File: config.mk
export PLATFORM = asap7
export DESIGN_NAME = alu_mc
export DESIGN_NICKNAME = d
export VERILOG_FILES = /design/src/rtl/alu_mc.sv
export SDC_FILE = /design/constraint.sdc
export NUM_CORES = 1
export LEC_CHECK = 0
export BUFFER_PORTS_ARGS = -buffer_cell BUFx4_ASAP7_75t_R
export CAP_MARGIN = 20
export CORE_MARGIN = 2.5
export CORE_UTILIZATION = 55
export CORNER = TC
export CTS_CLUSTER_SIZE = 25
export DETAILED_ROUTE_END_ITERATION = 6
export GPL_ROUTABILITY_DRIVEN = 0
export PLACE_DENSITY = 0.75
export SLEW_MARGIN = 20
export SYNTH_ARGS = -nofsm -noshare
export SYNTH_HDL_FRONTEND = slang
export SYNTH_SLANG_ARGS = --single-unit
File: constraint.sdc
# times in ps, capacitances in fF
create_clock -name clock -period 680 [get_ports clock]
set_input_delay 68 -clock clock [delete_from_list [all_inputs] [get_ports clock]]
set_output_delay 68 -clock clock [all_outputs]
set_load 0.5 [all_outputs]
File: src/rtl/alu_mc.sv
// Multi-cycle ALU: registered single-cycle ops plus iterative shift-add multiply
// and restoring unsigned divide. Define ALU_MC_DIV_EN to include the divider.
module alu_mc #(
  parameter int WIDTH = 16
) (
  input  logic             clock,
  input  logic             reset,
  input  logic             start,
  input  logic [3:0]       op,
  input  logic [WIDTH-1:0] X,
  input  logic [WIDTH-1:0] Y,
  output logic             busy,
  output logic             done,
  output logic [WIDTH-1:0] Z,
  output logic             zero,
  output logic             div0
);

  localparam int SW = $clog2(WIDTH);

  typedef enum logic {IDLE, EXEC} state_t;

  state_t             state;
  logic [SW-1:0]      count;
  logic [2*WIDTH-1:0] prod;
  logic [WIDTH-1:0]   a_q;
  logic               hi_sel;
`ifdef ALU_MC_DIV_EN
  logic               div_sel;
`endif

  logic [SW-1:0]      shamt;
  logic [WIDTH-1:0]   quick_z;
  logic               quick_div0;
  logic               is_iter;

  assign shamt = Y[SW-1:0];

  // Result of every op that completes in the accepting cycle.
  always_comb begin
    quick_z    = '0;
    quick_div0 = 1'b0;
    is_iter    = 1'b0;
    case (op)
      4'd0:  quick_z = X + Y;
      4'd1:  quick_z = X - Y;
      4'd2:  quick_z = X & Y;
      4'd3:  quick_z = X | Y;
      4'd4:  quick_z = X ^ Y;
      4'd5:  quick_z = X >> shamt;
      4'd6:  quick_z = X << shamt;
      4'd7:  quick_z = {{(WIDTH-1){1'b0}}, (X >= Y)};
      4'd8,
      4'd9:  is_iter = 1'b1;
`ifdef ALU_MC_DIV_EN
      4'd10: begin
        if (Y == '0) begin
          quick_z    = '1;
          quick_div0 = 1'b1;
        end else begin
          is_iter = 1'b1;
        end
      end
      4'd11: begin
        if (Y == '0) begin
          quick_z    = X;
          quick_div0 = 1'b1;
        end else begin
          is_iter = 1'b1;
        end
      end
`endif
      4'd12: quick_z = $unsigned($signed(X) >>> shamt);
      4'd13: quick_z = {{(WIDTH-1){1'b0}}, ($signed(X) >= $signed(Y))};
      default: quick_z = '0;
    endcase
  end

  // prod holds {high, low}: product accumulator and multiplier for multiply,
  // {partial remainder, dividend/quotient} for divide.
  logic [WIDTH:0]     mul_sum;
  logic [2*WIDTH-1:0] mul_next;
  logic [2*WIDTH-1:0] iter_next;
  logic [WIDTH-1:0]   iter_z;

  assign mul_sum  = {1'b0, prod[2*WIDTH-1:WIDTH]} + (prod[0] ? {1'b0, a_q} : '0);
  assign mul_next = {mul_sum, prod[WIDTH-1:1]};

`ifdef ALU_MC_DIV_EN
  logic [WIDTH:0]     div_shift;
  logic               div_ge;
  logic [WIDTH:0]     div_rem;
  logic [2*WIDTH-1:0] div_next;

  assign div_shift = {prod[2*WIDTH-1:WIDTH], prod[WIDTH-1]};
  assign div_ge    = div_shift >= {1'b0, a_q};
  assign div_rem   = div_ge ? (div_shift - {1'b0, a_q}) : div_shift;
  assign div_next  = {div_rem[WIDTH-1:0], prod[WIDTH-2:0], div_ge};
  assign iter_next = div_sel ? div_next : mul_next;
`else
  assign iter_next = mul_next;
`endif

  // Ops 9 and 11 take the upper half: product high word or remainder.
  assign iter_z = hi_sel ? iter_next[2*WIDTH-1:WIDTH] : iter_next[WIDTH-1:0];

  always_ff @(posedge clock) begin
    if (reset) begin
      state   <= IDLE;
      count   <= '0;
      prod    <= '0;
      a_q     <= '0;
      hi_sel  <= 1'b0;
`ifdef ALU_MC_DIV_EN
      div_sel <= 1'b0;
`endif
      busy    <= 1'b0;
      done    <= 1'b0;
      Z       <= '0;
      zero    <= 1'b1;
      div0    <= 1'b0;
    end else begin
      done <= 1'b0;
      case (state)
        IDLE: begin
          if (start) begin
            if (is_iter) begin
              state  <= EXEC;
              busy   <= 1'b1;
              count  <= '0;
              hi_sel <= op[0];
`ifdef ALU_MC_DIV_EN
              div_sel <= op[1];
              if (op[1]) begin
                prod <= {{WIDTH{1'b0}}, X};
                a_q  <= Y;
              end else begin
                prod <= {{WIDTH{1'b0}}, Y};
                a_q  <= X;
              end
`else
              prod <= {{WIDTH{1'b0}}, Y};
              a_q  <= X;
`endif
            end else begin
              Z    <= quick_z;
              zero <= (quick_z == '0);
              div0 <= quick_div0;
              done <= 1'b1;
            end
          end
        end
        EXEC: begin
          prod <= iter_next;
          if (count == SW'(WIDTH - 1)) begin
            state <= IDLE;
            busy  <= 1'b0;
            done  <= 1'b1;
            count <= '0;
            Z     <= iter_z;
            zero  <= (iter_z == '0);
            div0  <= 1'b0;
          end else begin
            count <= count + 1'b1;
          end
        end
        default: state <= IDLE;
      endcase
    end
  end

endmodule

Word-level counts from Yosys, hierarchy flattened
Index checks and enable logic that the tools add are counted.
{"block": "totals", "out_inout_bits": 20, "elab_cells": 81, "in_bits": 39, "ff_bits": 74}
{"block": "classes", "addsub": 4, "muxes": 34, "order_cmp": 2, "shift": 3, "bitwise_logic": 4, "reduce_logical": 8, "eq_ne": 16}
{"op": "case mux 16 bit (10 select lines)", "n": 1}
{"op": "2-to-1 mux 16 bit", "n": 5}
{"op": "2-to-1 mux 32 bit", "n": 2}
{"op": "case mux 32 bit (2 select lines)", "n": 1}
{"op": ">= comparator 16 bit", "n": 2}
{"op": "zero test 16 bit", "n": 2}
{"op": "case mux 16 bit (2 select lines)", "n": 1}
{"op": "== test 4 bit, second input constant", "n": 5}
{"op": "adder 16 x 16 -> 17 bit", "n": 1}
{"op": "adder 16 bit", "n": 1}
{"op": "bitwise AND 16 bit", "n": 1}
{"op": "== test 4 x 3 -> 1 bit, second input constant", "n": 4}
{"op": "OR 16 bit", "n": 1}
{"op": "<< shifter 16 x 4 -> 16 bit", "n": 1}
{"op": "right shift 16 x 4 -> 16 bit", "n": 1}
{"op": ">>> shifter 16 x 4 -> 16 bit", "n": 1}
{"op": "subtractor 16 bit", "n": 1}
{"op": "XOR 16 bit", "n": 1}
{"op": "2-to-1 mux 1 bit", "n": 15}
{"op": "2-to-1 mux 4 bit", "n": 3}
{"op": "case mux 1 bit (2 select lines)", "n": 5}
{"op": "AND reduction 3 bit", "n": 3}
{"op": "== test 4 x 2 -> 1 bit, second input constant", "n": 2}
{"op": "case mux 4 bit (2 select lines)", "n": 1}
{"op": "other kinds (8)", "n": 10}

Longest topological paths before layout
{"block": "depth", "depth_word": 6, "ltp_mapped": 17, "depth_no_buf": 14}

Worst setup path after synthesis
No wires, ideal clock.
{"block": "synth_path", "path_type": "flip-flop to flip-flop", "start": "register prod[0]", "end": "register zero", "setup_ps": 17.0, "t_arrival_ps": 568.8, "path_stages_with_launch": 18, "path_slack_ps": 94.1, "t_required_ps": 663.0, "path_cell_list": "DFFHQNx1 BUFx2 BUFx2 BUFx2 BUFx2 OR3x1 FAx1 INVx1 AO21x1 AO221x1 AO31x2 AND2x2 XNOR2x2 OA21x2 AND4x1 AND4x1 AND5x1 AO21x2"}
{"block": "synth_via", "elab_chain_len": 6}
{"item": "start, declared", "line": "25", "text": "logic [2*WIDTH-1:0] prod;"}
{"item": "start signal, assigned", "line": "142", "text": "prod <= {{WIDTH{1'b0}}, Y};"}
{"item": "start signal, assigned", "line": "154", "text": "prod <= iter_next;"}
{"item": "2-to-1 mux 16 bit", "line": "86", "text": "assign mul_sum = {1'b0, prod[2*WIDTH-1:WIDTH]} + (prod[0] ? {1'b0, a_q} : '0);"}
{"item": "adder 16 x 16 -> 17 bit", "line": "86"}
{"item": "2-to-1 mux 16 bit", "line": "105", "text": "assign iter_z = hi_sel ? iter_next[2*WIDTH-1:WIDTH] : iter_next[WIDTH-1:0];"}
{"item": "zero test 16 bit", "line": "161", "text": "zero <= (iter_z == '0);"}
{"item": "2-to-1 mux 1 bit", "line": "155", "text": "if (count == SW'(WIDTH - 1)) begin"}
{"item": "case mux 1 bit (2 select lines)", "line": "124", "text": "case (state)"}
{"item": "end signal, assigned", "line": "147", "text": "zero <= (quick_z == '0);"}
{"item": "end signal, assigned", "line": "161"}
{"item": "end, declared", "line": "15", "text": "output logic zero,"}
Every way passes these cells. The select of a mux whose other input is x is not followed.
A chain may end at the register's enable or synchronous reset.

Worst setup path in the final report
Same ends and word-level chain as after synthesis.

==> impl_metrics.sql <==
INSERT INTO impl_metrics (metric_group, metric, value, unit) VALUES
('status', 'status', 'completed', ''),
('sta', 'final.hold.worst_slack', '48.2', 'ps'),
('worst_setup_path', 'worstPathRequired', '733', 'ps'),
('synthesis', 'async_flop_share', '0', '%'),
('sta', 'final-setup-viol-count', '0', ''),
('clocking', 'cts_setup_buffers', '0', ''),
('layout', 'drive_gt1_share', '42.7', '%'),
('detailed_routing', 'dr_wl_m4', '489', 'um'),
('layout', 'layoutNonFillerInstCount', '1377', ''),
('detailed_routing', 'wirelength_m2', '1.42', 'mm'),
('placement', 'port_buffers', '57', ''),
('die', 'placement_rows', '60', ''),
('synthesis', 'synth_fa_ha_area_share', '3.14', '%'),
('sta', 'period_share', '74.0', '%'),
('synthesis', 'post_synth_and_or_nand_nor_area_fraction', '27.1', '%'),
('layout', 'finish.utilization', '57.0', '%'),
('placement', 'place_ws', '139', 'ps'),
('worst_setup_path', 'endpoint_kind', 'flop', ''),
('run', 'maximum_capacitance_violations', '0', ''),
('worst_setup_path', 'start_kind', 'flop', ''),
('die', 'fp.dieH', '21.5', 'um'),
('clocking', 'cts_num_sinks', '73', ''),
('synthesis', 'synth.distinct_cells', '55', ''),
('detailed_routing', 'antenna_violating_nets_post_route', '0', ''),
('grt', 'total_grt_usage', '10.2', '%'),
('die', 'die_x', '21.5', 'um'),
('grt', 'first_pass_grt_wire_length', '6.13', 'mm'),
('grt', 'grt-ovfl-total', '0', ''),
('die', 'design.portCount', '59', ''),
('sta', 'slew_headroom', '22.7', '%'),
('synthesis', 'ys.warnings.count', '1', ''),
('die', 'core_area', '266', 'um^2'),
('worst_setup_path', 'crit_arrival', '557', 'ps'),
('sta', 'tightestPinTransition', '247', 'ps'),
('sta', 'max_freq', '1.99', 'GHz'),
('clocking', 'ctsLongestPathBuffers', '2', ''),
('synthesis', 'synth-seq-area-share', '14.3', '%'),
('placement', 'dp.cells', '1359', ''),
('sta', 'final-max-slew-violation-count', '0', ''),
('synthesis', 'synth_flop_cell', 'DFFHQNx1_ASAP7_75t_R', ''),
('worst_setup_path', 'crit_chain', 'BUFx6f > OA33x2 > AO22x1 > OA22x2 > OR5x1 > OA221x2 > XNOR2x2 > OA21x2 > AND4x1 > AND5x1 > AO21x2', ''),
('clocking', 'cts_resized', '0', ''),
('power_and_ir_drop', 'report.power.total', '422', 'uW'),
('power_and_ir_drop', 'standby_leakage_power', '134', 'nW'),
('layout', 'design.final.nets', '1294', ''),
('detailed_routing', 'detailedRoute.firstIterationViolations', '492', ''),
('sta', 'setup-tns-final', '0', 'ps'),
('sta', 'final_period_minus_worst_setup_slack', '503', 'ps'),
('worst_setup_path', 'worstSetupPathType', 'flop to flop', ''),
('worst_setup_path', 'crit_path_max_fanout', '63', ''),
('layout', 'post-route-cell-area', '152', 'um^2'),
('detailed_routing', 'vias', '12817', ''),
('detailed_routing', 'detail_routed_net_length_per_standard_cell', '2.98', 'um'),
('worst_setup_path', 'worst_flop_to_flop_path_startpoint', 'prod[0]$_SDFFE_PP0P_', ''),
('worst_setup_path', 'slowest_stage', 'DFFHQNx2_ASAP7_75t_R', ''),
('synthesis', 'yosys_register_bits', '73', ''),
('clocking', 'cts_buffer_count', '9', ''),
('layout', 'syn2layout_area_growth', '1.73', '%'),
('sta', 'grt_setup_unrepaired', 'false', ''),
('die', 'area_enclosed_by_the_die_boundary', '461', 'um^2'),
('layout', 'antenna-diode-count', '0', ''),
('sta', 'layout_setup_ws', '177', 'ps'),
('worst_hold_path', 'worst_hold_startpoint', 'X[13]', ''),
('detailed_routing', 'route.detailed.vias_per_inst', '9.31', ''),
('detailed_routing', 'routed_length_on_m3', '2.02', 'mm'),
('synthesis', 'netlist_instances', '1308', ''),
('clocking', 'clock_tree_from_tritoncts', 'done', ''),
('die', 'initial_utilization', '56.1', '%'),
('clocking', 'insertion_delay', '66', 'ps'),
('clocking', 'clock_tree_root', 'BUFx4_ASAP7_75t_R', ''),
('placement', 'place.detailed.hpwl', '3.18', 'mm');
final timing paths:
path,end,slack (ps),depth (start not counted)
setup / recovery,zero$_SDFFE_PP1P_,177,11
hold / removal,a_q[13]$_SDFFE_PP0P_,48,2
setup reg to reg,zero$_SDFFE_PP1P_,177,11
hold reg to reg,prod[12]$_SDFFE_PP0P_,59,1
metal layers:
metal	vias up	track usage [%]	share of wire (%)
M1	4629	-	-
M2	6995	22.9	35
M3	1050	21.4	49
M4	137	2.36	12
M5	6	2.75	3.9
M6	0	0	0.098
M7	-	0	0
final cells by class:
class                   instances  area [um^2]
flip-flops and latches         73         21.3
inverters                      95         4.30
repair buffers                 69         7.04
fillers                      1467          114
clock inverters                 5        0.904
multi-input cells            1003          113
clock buffers                  11         1.56
well taps                     120         3.50
tie cells                       1       0.0437
sequential cells by signal (all words and copies together) (netlist names):
signal,count
zero,1
Z,16
prod,32
count,4
a_q,16
busy,1
state,1
hi_sel,1
done,1
cells in the final DEF (no fill, tap or decap), types with 10 or more instances in the layout:
| cell type | count |
|---|---|
| AND3x1_ASAP7_75t_R | 21 |
| AOI21x1_ASAP7_75t_R | 25 |
| AND2x2_ASAP7_75t_R | 83 |
| AO21x1_ASAP7_75t_R | 111 |
| NAND2x1_ASAP7_75t_R | 86 |
| OA21x2_ASAP7_75t_R | 74 |
| OR4x1_ASAP7_75t_R | 22 |
| AOI211x1_ASAP7_75t_R | 38 |
| AOI22x1_ASAP7_75t_R | 11 |
| DFFHQNx1_ASAP7_75t_R | 71 |
| OAI21x1_ASAP7_75t_R | 21 |
| OA211x2_ASAP7_75t_R | 97 |
| AND4x1_ASAP7_75t_R | 25 |
| NOR2x1_ASAP7_75t_R | 47 |
| INVx1_ASAP7_75t_R | 88 |
| OAI22x1_ASAP7_75t_R | 16 |
| BUFx4_ASAP7_75t_R | 66 |
| OR2x2_ASAP7_75t_R | 51 |
| MAJx2_ASAP7_75t_R | 31 |
| XNOR2x2_ASAP7_75t_R | 50 |
| AO221x1_ASAP7_75t_R | 17 |
| XOR2x2_ASAP7_75t_R | 10 |
| OR3x1_ASAP7_75t_R | 64 |
| AO32x1_ASAP7_75t_R | 10 |
power by group:
| group | switching [mW] | total [mW] | internal [mW] | leakage (nW) |
|---|---|---|---|---|
| registers | 0.00574 | 0.140 | 0.134 | 16.3 |
| logic | 0.0975 | 0.180 | 0.0823 | 115 |
| clock network | 0.0537 | 0.103 | 0.0490 | 2.69 |
cell families (layout without fill, tap and decap cells):
family | after synthesis | in the layout
other | 1 | 1
adder cells (fa/ha/maj) | 34 | 34
buffers and inverters | 231 | 180
flip-flops | 73 | 73
XOR/XNOR | 62 | 62
AND/OR/NAND/NOR | 433 | 433
AO/OA/AOI/OAI | 474 | 474
critical path, delay by kind of cell (launching register included):
kind	cells	cell delay, ps
and+or+nand+nor	3	122
xor gates and xnor gates	1	33
AOI/OAI and AO/OA	6	213
DFF	1	75
buffers and inverters	1	40
synthesized netlist by cell type, drive strengths merged, types with 16 or more instances:
cell type	n	share of area, %
AND3	23	1.4
AND2	83	4.9
MAJ	31	2.7
OAI21	21	1.6
OR4	24	1.7
NAND2	86	5.0
AO21	114	6.7
OA21	74	5.1
AND4	25	1.7
DFFHQN	73	14
AO221	17	1.7
OR2	51	3.0
OA211	97	7.6
OAI22	16	1.6
INV	95	2.9
XNOR2	52	5.6
NOR2	48	2.9
AOI211	38	4.5
OR3	64	3.8
BUF	136	7.0
AOI21	25	2.0
No activity file was read; power rests on OpenSTA's default activity.
